## src/rtl/pipe_stage_reg.sv

```systemverilog
// Pipeline stage register with valid/ready handshake, two-entry skid buffer, stall, flush and bubbles.
// Optional STAGE_PERF_CNT_EN adds bubble_cnt / stall_cnt performance counters.
module pipe_stage_reg #(
  parameter int          DATA_W   = 32,
  parameter int          NUM_CH   = 2,
  parameter int          ADDR_W   = 5,
  parameter logic [31:0] PC_RESET = 32'h0000_3000
) (
  input  logic                     clk,
  input  logic                     reset,
  input  logic                     in_valid,
  output logic                     in_ready,
  input  logic [31:0]              in_pc,
  input  logic [NUM_CH*DATA_W-1:0] in_data,
  input  logic [ADDR_W-1:0]        in_a2,
  input  logic [ADDR_W-1:0]        in_a3,
  input  logic                     stall,
  input  logic                     flush,
  output logic                     out_valid,
  input  logic                     out_ready,
  output logic [31:0]              out_pc,
  output logic [31:0]              out_pc4,
  output logic [NUM_CH*DATA_W-1:0] out_data,
  output logic [ADDR_W-1:0]        out_a2,
  output logic [ADDR_W-1:0]        out_a3
`ifdef STAGE_PERF_CNT_EN
  ,
  output logic [31:0]              bubble_cnt,
  output logic [31:0]              stall_cnt
`endif
);

  // state   | meaning
  // S_EMPTY | no entry held, outputs show a bubble
  // S_ONE   | main holds the head entry, skid empty
  // S_FULL  | main holds head, skid holds the next entry, in_ready low
  typedef enum logic [1:0] {S_EMPTY, S_ONE, S_FULL} state_t;

  state_t state, state_nxt;

  logic [31:0]              main_pc;
  logic [NUM_CH*DATA_W-1:0] main_data;
  logic [ADDR_W-1:0]        main_a2, main_a3;
  logic [31:0]              skid_pc;
  logic [NUM_CH*DATA_W-1:0] skid_data;
  logic [ADDR_W-1:0]        skid_a2, skid_a3;

  logic take, give;
  logic load_main_in, load_main_skid, load_skid, clear_main, clear_skid;

  assign take = in_valid & in_ready;
  assign give = out_valid & out_ready & ~stall;

  always_ff @(posedge clk or negedge reset) begin
    if (!reset) begin
      state    <= S_EMPTY;
      in_ready <= 1'b1;
    end else begin
      state    <= state_nxt;
      in_ready <= (state_nxt != S_FULL);
    end
  end

  always_comb begin
    state_nxt      = state;
    load_main_in   = 1'b0;
    load_main_skid = 1'b0;
    load_skid      = 1'b0;
    clear_main     = 1'b0;
    clear_skid     = 1'b0;
    if (flush) begin
      state_nxt  = S_EMPTY;
      clear_main = 1'b1;
      clear_skid = 1'b1;
    end else begin
      case (state)
        S_EMPTY: begin
          if (take) begin
            state_nxt    = S_ONE;
            load_main_in = 1'b1;
          end
        end
        S_ONE: begin
          if (take && give) begin
            load_main_in = 1'b1;
          end else if (take) begin
            state_nxt = S_FULL;
            load_skid = 1'b1;
          end else if (give) begin
            state_nxt  = S_EMPTY;
            clear_main = 1'b1;
          end
        end
        S_FULL: begin
          if (give) begin
            state_nxt      = S_ONE;
            load_main_skid = 1'b1;
            clear_skid     = 1'b1;
          end
        end
        default: begin
          state_nxt  = S_EMPTY;
          clear_main = 1'b1;
          clear_skid = 1'b1;
        end
      endcase
    end
  end

  // Bubbles zero the writer fields but keep the last valid PC on out_pc.
  always_ff @(posedge clk or negedge reset) begin
    if (!reset) begin
      main_pc   <= PC_RESET;
      main_data <= '0;
      main_a2   <= '0;
      main_a3   <= '0;
    end else if (clear_main) begin
      main_data <= '0;
      main_a2   <= '0;
      main_a3   <= '0;
    end else if (load_main_in) begin
      main_pc   <= in_pc;
      main_data <= in_data;
      main_a2   <= in_a2;
      main_a3   <= in_a3;
    end else if (load_main_skid) begin
      main_pc   <= skid_pc;
      main_data <= skid_data;
      main_a2   <= skid_a2;
      main_a3   <= skid_a3;
    end
  end

  always_ff @(posedge clk or negedge reset) begin
    if (!reset) begin
      skid_pc   <= '0;
      skid_data <= '0;
      skid_a2   <= '0;
      skid_a3   <= '0;
    end else if (clear_skid) begin
      skid_pc   <= '0;
      skid_data <= '0;
      skid_a2   <= '0;
      skid_a3   <= '0;
    end else if (load_skid) begin
      skid_pc   <= in_pc;
      skid_data <= in_data;
      skid_a2   <= in_a2;
      skid_a3   <= in_a3;
    end
  end

  assign out_valid = (state != S_EMPTY);
  assign out_pc    = main_pc;
  assign out_pc4   = main_pc + 32'd4;
  assign out_data  = main_data;
  assign out_a2    = main_a2;
  assign out_a3    = main_a3;

`ifdef STAGE_PERF_CNT_EN
  // Counters survive flush; only reset clears them.
  always_ff @(posedge clk or negedge reset) begin
    if (!reset) begin
      bubble_cnt <= '0;
      stall_cnt  <= '0;
    end else begin
      if (!out_valid) bubble_cnt <= bubble_cnt + 32'd1;
      if (stall && out_valid) stall_cnt <= stall_cnt + 32'd1;
    end
  end
`endif

endmodule

```

## config.mk

```make
export PLATFORM = asap7
export DESIGN_NAME = pipe_stage_reg
export DESIGN_NICKNAME = d
export VERILOG_FILES = /design/src/rtl/pipe_stage_reg.sv
export SDC_FILE = /design/constraint.sdc
export NUM_CORES = 1
export LEC_CHECK = 0
export ABC_AREA = 1
export BUFFER_PORTS_ARGS = -buffer_cell BUFx2_ASAP7_75t_R
export CAP_MARGIN = 10
export CELL_PAD_IN_SITES_DETAIL_PLACEMENT = 1
export CELL_PAD_IN_SITES_GLOBAL_PLACEMENT = 1
export CORE_AREA = 1 1 20.9 21.1
export CORNER = TC
export DETAILED_ROUTE_END_ITERATION = 10
export DIE_AREA = 0 0 21.9 22.1
export PLACE_DENSITY_LB_ADDON = 0.1
export SLEW_MARGIN = 40
export SYNTH_ARGS = -nofsm -noshare
export SYNTH_HDL_FRONTEND = slang
export SYNTH_SLANG_ARGS = --single-unit
```

## constraint.sdc

```tcl
# times in ps, capacitances in fF
create_clock -name clk -period 880 [get_ports clk]
set_clock_uncertainty 15 [all_clocks]
set_input_delay 44 -clock clk [delete_from_list [all_inputs] [get_ports clk]]
set_output_delay 44 -clock clk [all_outputs]
set_load 1 [all_outputs]
```

==> run metrics, run 1 <==
outcome=finished clean; total design power=0.715 mW; internal reg-to-reg setup slack=407 ps; worst setup path class=reg2reg; DIE AREA=484 sq um; fraction of layout instances using a drive strength above 1=38.4%; detailed placement HPWL=3130 um; number of cell rows=74; count of final hold-check violations=0; library cell with the largest summed area after synthesis=DFFASRHQNx1_ASAP7_75t_R; Worst-Margin Slew=238 ps; gate count after technology mapping=1419; post-route minimum period=473 ps; yosys synthesis warning count=1; total standard cell area after synthesis=191 sq um; GRT overflow=0; Initial DRT Pass Iterations=4; worst setup path end=out_data[63]; M2 wire length=1800 um; category of the worst setup path launch point=flop; number of vias after detailed routing=15100; CTS tree=built; clock tree sinks=215; starting density of the core=48.1%; clock network latency to the later pin of the worst-skew pair=100 ps; family of cells with the greatest summed delay on the critical path=simple AND/OR/NAND/NOR gates; total track usage=12.7%; M3 Resource Use GR=29.2%; crit share post-route=53.7%; DR DRC count=0; clock transition time at the flip-flop clock pins of the worst setup and hold paths=17 ps; dominant cells by area after synthesis=DFFASRHQNx1_ASAP7_75t_R, OAI21x1_ASAP7_75t_R, NOR2x1_ASAP7_75t_R, INVx1_ASAP7_75t_R, NAND3x1_ASAP7_75t_R; destination of the worst register-to-register timing path=out_data[63]; Max FO, Critical Path=50; Final Setup Violations=0; number of maximum-capacitance violations=0; Cell Chain, Critical Path=INVx2 -> NAND2x1 -> OR3x2 -> NAND2x2 -> BUFx6f -> OAI21x1 -> OAI21x1; Ant. Diodes=0; global route hottest layer=M3; final weighted congestion in routability-driven placement=0.553; final cell count without fillers=2412; IR drop worst, VDD=1.12 mV; element type at the critical path end=flop; DRT iter0 DRCs=182; Yosys top cell area share=42.7%; slowest cell on the critical path=OR3x2_ASAP7_75t_R; pre-CTS WS=422 ps; R2R depth=7; buffers plus inverters on the worst setup path=2; register area share after synthesis=42.7%; final count of pins violating max slew=0; instance area after placement=220 sq um; commonest non-fill, non-tap cells in the layout=BUFx2_ASAP7_75t_R, INVx1_ASAP7_75t_R, NOR2x1_ASAP7_75t_R; final wirelength=5100 um; mean cell area of the mapped netlist=0.134 sq um; CTS root buf=BUFx4_ASAP7_75t_R; number of buffer cells added on primary ports=251; Core Footprint=397 sq um; NumNets Final=2358; top-level port count=252; Clock Tree Buf Depth=3; M2 routing resource usage after global routing=27.1%; WL M3=2710 um; unrepaired setup endpoints after global routing=no; crit path launch=state[1]; data required time of the critical path=942 ps; M4 routed WL=436 um; count of placed standard cells including taps=1975; slew margin rel.=25.6%; aggregate negative setup slack=0 ps; wire length of the first global-routing pass=8000 um; number of global-route vias before repair=15300; remaining antenna violation count=0; Power Density=2790 nW/um^2; die extent in x=21.9 um; number of library cell types mapped by synthesis=25; instance count on the critical path=7; final design area excluding fillers=256 sq um; largest incremental delay on the critical path=81 ps; RR Startpoint=state[1]; CP arrival=535 ps; Vias per Instance=6.27; leakage power of the design=196 nW; commonest non-fill, non-tap cell in the layout=BUFx2_ASAP7_75t_R; Max Clock Freq=2.12 GHz; vertical die dimension=22.1 um; Yosys reg bits=215; fin worst setup slack=407 ps; maximum number of pins on one net before global-route repair=111; per-cell routed wire length=2.11 um; total clock buffers created by CTS=27; Max H-tree Level=1; area grow syn2layout=34.2%; critical path's most frequent cell=OAI21x1_ASAP7_75t_R; worst min-delay path category=in2reg; M4 usage=2.88%
## through the flow
stage / hold slack (ps) / util, %
global placement: 36.1 / 54.4
detailed placement: 37.1 / 55.3
CTS: 0.140 / 63.8
global route: 0.179 / 64.5
floorplan: 2.33 / -
finish: 5.20 / 64.5
## final cells by class
class	count	area, sq um
clock buffers	47	6.47
tie cells	215	9.40
well taps	148	4.32
flip-flops and latches	215	81.5
repair buffers	665	53.2
inverters	277	12.3
multi-input cells	845	89.0
fillers	3241	141
## sequential cells by signal, indices dropped and copies added (netlist names)
name and cells:
state 2, skid_pc 32, out_a2 5, skid_data 64, out_pc 32, out_a3 5, skid_a3 5, out_data 64
skid_a2 5, in_ready 1
## how the worst min path moves through the flow
stage	slack (ps)	to	start	depth (start not counted)
final	5	skid_data[38]	in_data[38]	6
after global routing	0.2	skid_data[36]	in_data[36]	6
after CTS	0.1	skid_a2[3]	in_a2[3]	6
after detailed placement	37	out_pc[26]	reset	1
after global placement	36	out_pc[26]	reset	1
after floorplan	2	in_ready	reset	0
## per-layer routing
layer	up-vias	part of all wire [%]
M7	-	0
M6	0	0
M1	5750	-
M3	843	53
M5	0	2.9
M4	172	8.6
M2	8370	35
## kinds of logic (layout without fill, tap and decap cells)
family | after synthesis | in the layout | share of synthesized area (%)
flip-flops | 215 | 215 | 42.7
other | 1 | 215 | 0.0229
buffers and inverters | 358 | 989 | 10.6
AND/OR/NAND/NOR | 492 | 492 | 25.1
AO/OA/AOI/OAI | 332 | 332 | 19.8
XOR/XNOR | 21 | 21 | 1.76
## worst register-to-register path, stage by stage (launching register included)
cell and delay [ps]:
DFFASRHQNx1_ASAP7_75t_R 73, INVx2_ASAP7_75t_R 22, NAND2x1_ASAP7_75t_R 19, OR3x2_ASAP7_75t_R 82, NAND2x2_ASAP7_75t_R 66, BUFx6f_ASAP7_75t_R 50
OAI21x1_ASAP7_75t_R 108, OAI21x1_ASAP7_75t_R 15
## cell usage after synthesis
| master | count |
|---|---|
| AND2x2_ASAP7_75t_R | 32 |
| AND3x1_ASAP7_75t_R | 2 |
| AO21x1_ASAP7_75t_R | 4 |
| AOI21x1_ASAP7_75t_R | 40 |
| BUFx2_ASAP7_75t_R | 35 |
| BUFx3_ASAP7_75t_R | 13 |
| BUFx4f_ASAP7_75t_R | 17 |
| BUFx6f_ASAP7_75t_R | 16 |
| DFFASRHQNx1_ASAP7_75t_R | 215 |
| INVx1_ASAP7_75t_R | 269 |
| INVx2_ASAP7_75t_R | 7 |
| INVx4_ASAP7_75t_R | 1 |
| NAND2x1_ASAP7_75t_R | 99 |
| NAND2x2_ASAP7_75t_R | 5 |
| NAND3x1_ASAP7_75t_R | 59 |
| NOR2x1_ASAP7_75t_R | 257 |
| NOR2x2_ASAP7_75t_R | 2 |
| NOR3x1_ASAP7_75t_R | 1 |
| OA21x2_ASAP7_75t_R | 55 |
| OAI21x1_ASAP7_75t_R | 233 |
| OR2x2_ASAP7_75t_R | 32 |
| OR3x1_ASAP7_75t_R | 2 |
| OR3x2_ASAP7_75t_R | 1 |
| TIEHIx1_ASAP7_75t_R | 1 |
| XOR2x2_ASAP7_75t_R | 21 |
## repair_timing
| item | in CTS | in global routing |
|---|---|---|
| hold buffers | 372 | 12 |
| endpoints found under the hold margin | 272 | 22 |
| setup buffers | 0 | 0 |
| setup endpoints to repair | 0 | 0 |
## power breakdown
part	total [mW]	internal (mW)	leakage [nW]	switching (mW)
logic	0.246	0.109	156	0.137
registers	0.232	0.210	32.0	0.0217
clock network	0.238	0.133	8.30	0.104
total	0.715	0.452	196	0.263
No activity file was read; power rests on OpenSTA's default activity.
==> inputs of run 2 (changes only) <==
--- a/config.mk
+++ b/config.mk
@@ -10,10 +10,10 @@
 export CAP_MARGIN = 10
 export CELL_PAD_IN_SITES_DETAIL_PLACEMENT = 1
 export CELL_PAD_IN_SITES_GLOBAL_PLACEMENT = 1
-export CORE_AREA = 1 1 20.9 21.1
+export CORE_AREA = 1 1 21.5 21.7
 export CORNER = TC
 export DETAILED_ROUTE_END_ITERATION = 10
-export DIE_AREA = 0 0 21.9 22.1
+export DIE_AREA = 0 0 22.5 22.7
 export PLACE_DENSITY_LB_ADDON = 0.1
 export SLEW_MARGIN = 40
 export SYNTH_ARGS = -nofsm -noshare
==> constraint.sdc (replaced) <==
# times in ps, capacitances in fF
create_clock -name clk -period 467 [get_ports clk]
set_clock_uncertainty 15 [all_clocks]
set_input_delay 23.35 -clock clk [delete_from_list [all_inputs] [get_ports clk]]
set_output_delay 23.35 -clock clk [all_outputs]
set_load 1 [all_outputs]
==> run 2 against run 1 <==
Net effect: via count rose by 10%; largest cell class unchanged; combinational power rose by 110%; power rose by 96%; design area rose by 6.2%; final cell count rose by 9.1%; highest routed layer unchanged; sequential cell count did not move; sequential power rose by 89%; non-clock buffer count rose by 219; count of clock-buffer cells in the layout fell by 5; global-route usage fell by 0.77 points; worst setup slack got worse by 380 ps; register-to-register slack got worse by 350 ps.
==> run metrics, run 2 (synthesized netlist as in run 1, its figures left out) <==
outcome=finished clean; unrepaired setup endpoints after global routing=no; vertical die dimension=22.7 um (+2.7%); internal reg-to-reg setup slack=62 ps (-345 ps); number of maximum-capacitance violations=0 (unchanged); worst hold start=in_data[61]; post-route minimum period=443 ps; fin util=64.8% (+0.27 points); final cell count without fillers=2631 (+9.1%); CTS root buf=BUFx4_ASAP7_75t_R; wire length of the first global-routing pass=7980 um (-0.18%); Worst-Margin Slew=204 ps (-33.7 ps); M2 wire length=1960 um (+8.7%); count of placed standard cells including taps=1980 (+0.25%); commonest non-fill, non-tap cells in the layout=BUFx2_ASAP7_75t_R, INVx1_ASAP7_75t_R, NOR2x1_ASAP7_75t_R; IR drop worst, VDD=1.93 mV (+72%); GRT overflow=0 (unchanged); clock transition time at the flip-flop clock pins of the worst setup and hold paths=17 ps (about the same); fraction of layout instances using a drive strength above 1=43.7% (+5.3 points); number of vias after detailed routing=16700 (+10%); area grow syn2layout=42.6%; Post-CTS Repair Setup Buffers=0 (unchanged); data required time of the critical path=429 ps (-513 ps); Max Clock Freq=2.26 GHz; commonest non-fill, non-tap cell in the layout=BUFx2_ASAP7_75t_R; worst slack on hold paths=2.86 ps (-2.34 ps); worst min-delay path category=in2reg; leakage power of the design=214 nW (+9.1%); Max H-tree Level=1 (unchanged); element type at the critical path end=output port; count of final hold-check violations=0 (unchanged); CTS tree=built; number of cell rows=76 (+2.7%); number of global-route vias before repair=15400 (+0.86%); WL M3=3140 um (+16%); worst hold endpoint=out_data[61]; total track usage=11.9% (-0.77 points); per-cell routed wire length=2.20 um (+4.4%); final count of pins violating max slew=0 (unchanged); destination of the worst register-to-register timing path=out_pc[7]; clock tree sinks=215 (unchanged); Core Footprint=420 sq um (+5.8%); final wirelength=5800 um (+14%); M4 routed WL=508 um (+17%); Final Setup Violations=0 (unchanged); maximum number of pins on one net before global-route repair=139 (+25%); detailed placement HPWL=3070 um (-2.1%); Clock Tree Buf Depth=3 (unchanged); remaining antenna violation count=0 (unchanged); category of the worst setup path launch point=flop; top-level port count=252 (unchanged); NumNets Final=2578 (+9.3%); Vias per Instance=6.34 (+1.0%); DRT iter0 DRCs=330 (+81%); cell depth of the worst hold path=8 (+2); starting density of the core=45.4% (-2.6 points); slew margin rel.=36.2% (+11 points); crit share post-route=94.8%; aggregate negative setup slack=0 ps (unchanged); Power Density=5150 nW/um^2 (+85%); die extent in x=22.5 um (+2.7%); CP arrival=404 ps (-130 ps); total clock buffers created by CTS=28 (+3.7%); DIE AREA=511 sq um (+5.5%); RR Startpoint=state[1]; R2R depth=12 (+5); Max FO, Critical Path=5 (-90%); clock network latency to the later pin of the worst-skew pair=102 ps (+3 ps); Initial DRT Pass Iterations=3 (-1); number of hold-repair buffers added at the cts stage=405 (+8.9%); number of buffer cells added on primary ports=251 (unchanged); DR DRC count=0 (unchanged); Ant. Diodes=0 (unchanged); worst setup path class=reg2out; final weighted congestion in routability-driven placement=0.546 (-1.3%)
==> run 2: critical path, cell delays in order, from the launching register on <==
cell	delay, ps
DFFASRHQNx1_ASAP7_75t_R	74
NOR2x1_ASAP7_75t_R	38
NAND2x1_ASAP7_75t_R	36
NOR2x1_ASAP7_75t_R	26
NAND2x1_ASAP7_75t_R	32
NOR2x1_ASAP7_75t_R	32
XOR2x2_ASAP7_75t_R	41
BUFx2_ASAP7_75t_R	18
==> run 2: power by group <==
group	switching, mW	internal, mW	total [mW]
Clock	0.204	0.253	0.457
Combinational	0.274	0.234	0.508
Sequential	0.0424	0.395	0.438
Total	0.520	0.883	1.40
==> run 2: final cells by class <==
type	count	area, sq um
multi-input combinational	845	89.0
tap	152	4.43
clock buffer	42	6.34
timing repair buffer	884	69.1
tie	215	9.40
sequential	215	81.5
clock inverter	1	0.0729
fill	3488	148
inverter	277	12.3
==> run 2: per-stage QoR <==
step / setup WS (ps) / cell area [sq um] / power [mW]
after floorplan: 174 / 200 / 0.720
after global placement: 110 / 217 / 0.826
after detailed placement: 116 / 219 / 0.836
after CTS: 28.1 / 255 / 1.35
after global routing: 5.31 / 272 / 1.45
final: 24.3 / 272 / 1.40
==> run 2: worst max path at each step <==
stage / startpoint / to / slack, ps / depth (start not counted)
2_1_floorplan: state[1] / out_a2[0] / 174 / 8
3_3_place_gp: state[0] / skid_data[53] / 110 / 6
3_5_place_dp: state[1] / out_data[4] / 116 / 9
4_1_cts: out_pc[2] / out_pc4[14] / 28 / 7
5_1_grt: out_pc[2] / out_pc4[14] / 5 / 7
6_report: out_pc[2] / out_pc4[14] / 24 / 7
==> run 2: metal layers <==
metal	global-route usage, %	share of wire, %
M2	26.1	34
M3	26.6	54
M4	2.70	8.8
M5	2.31	3.3
M6	0	0
M7	0	0
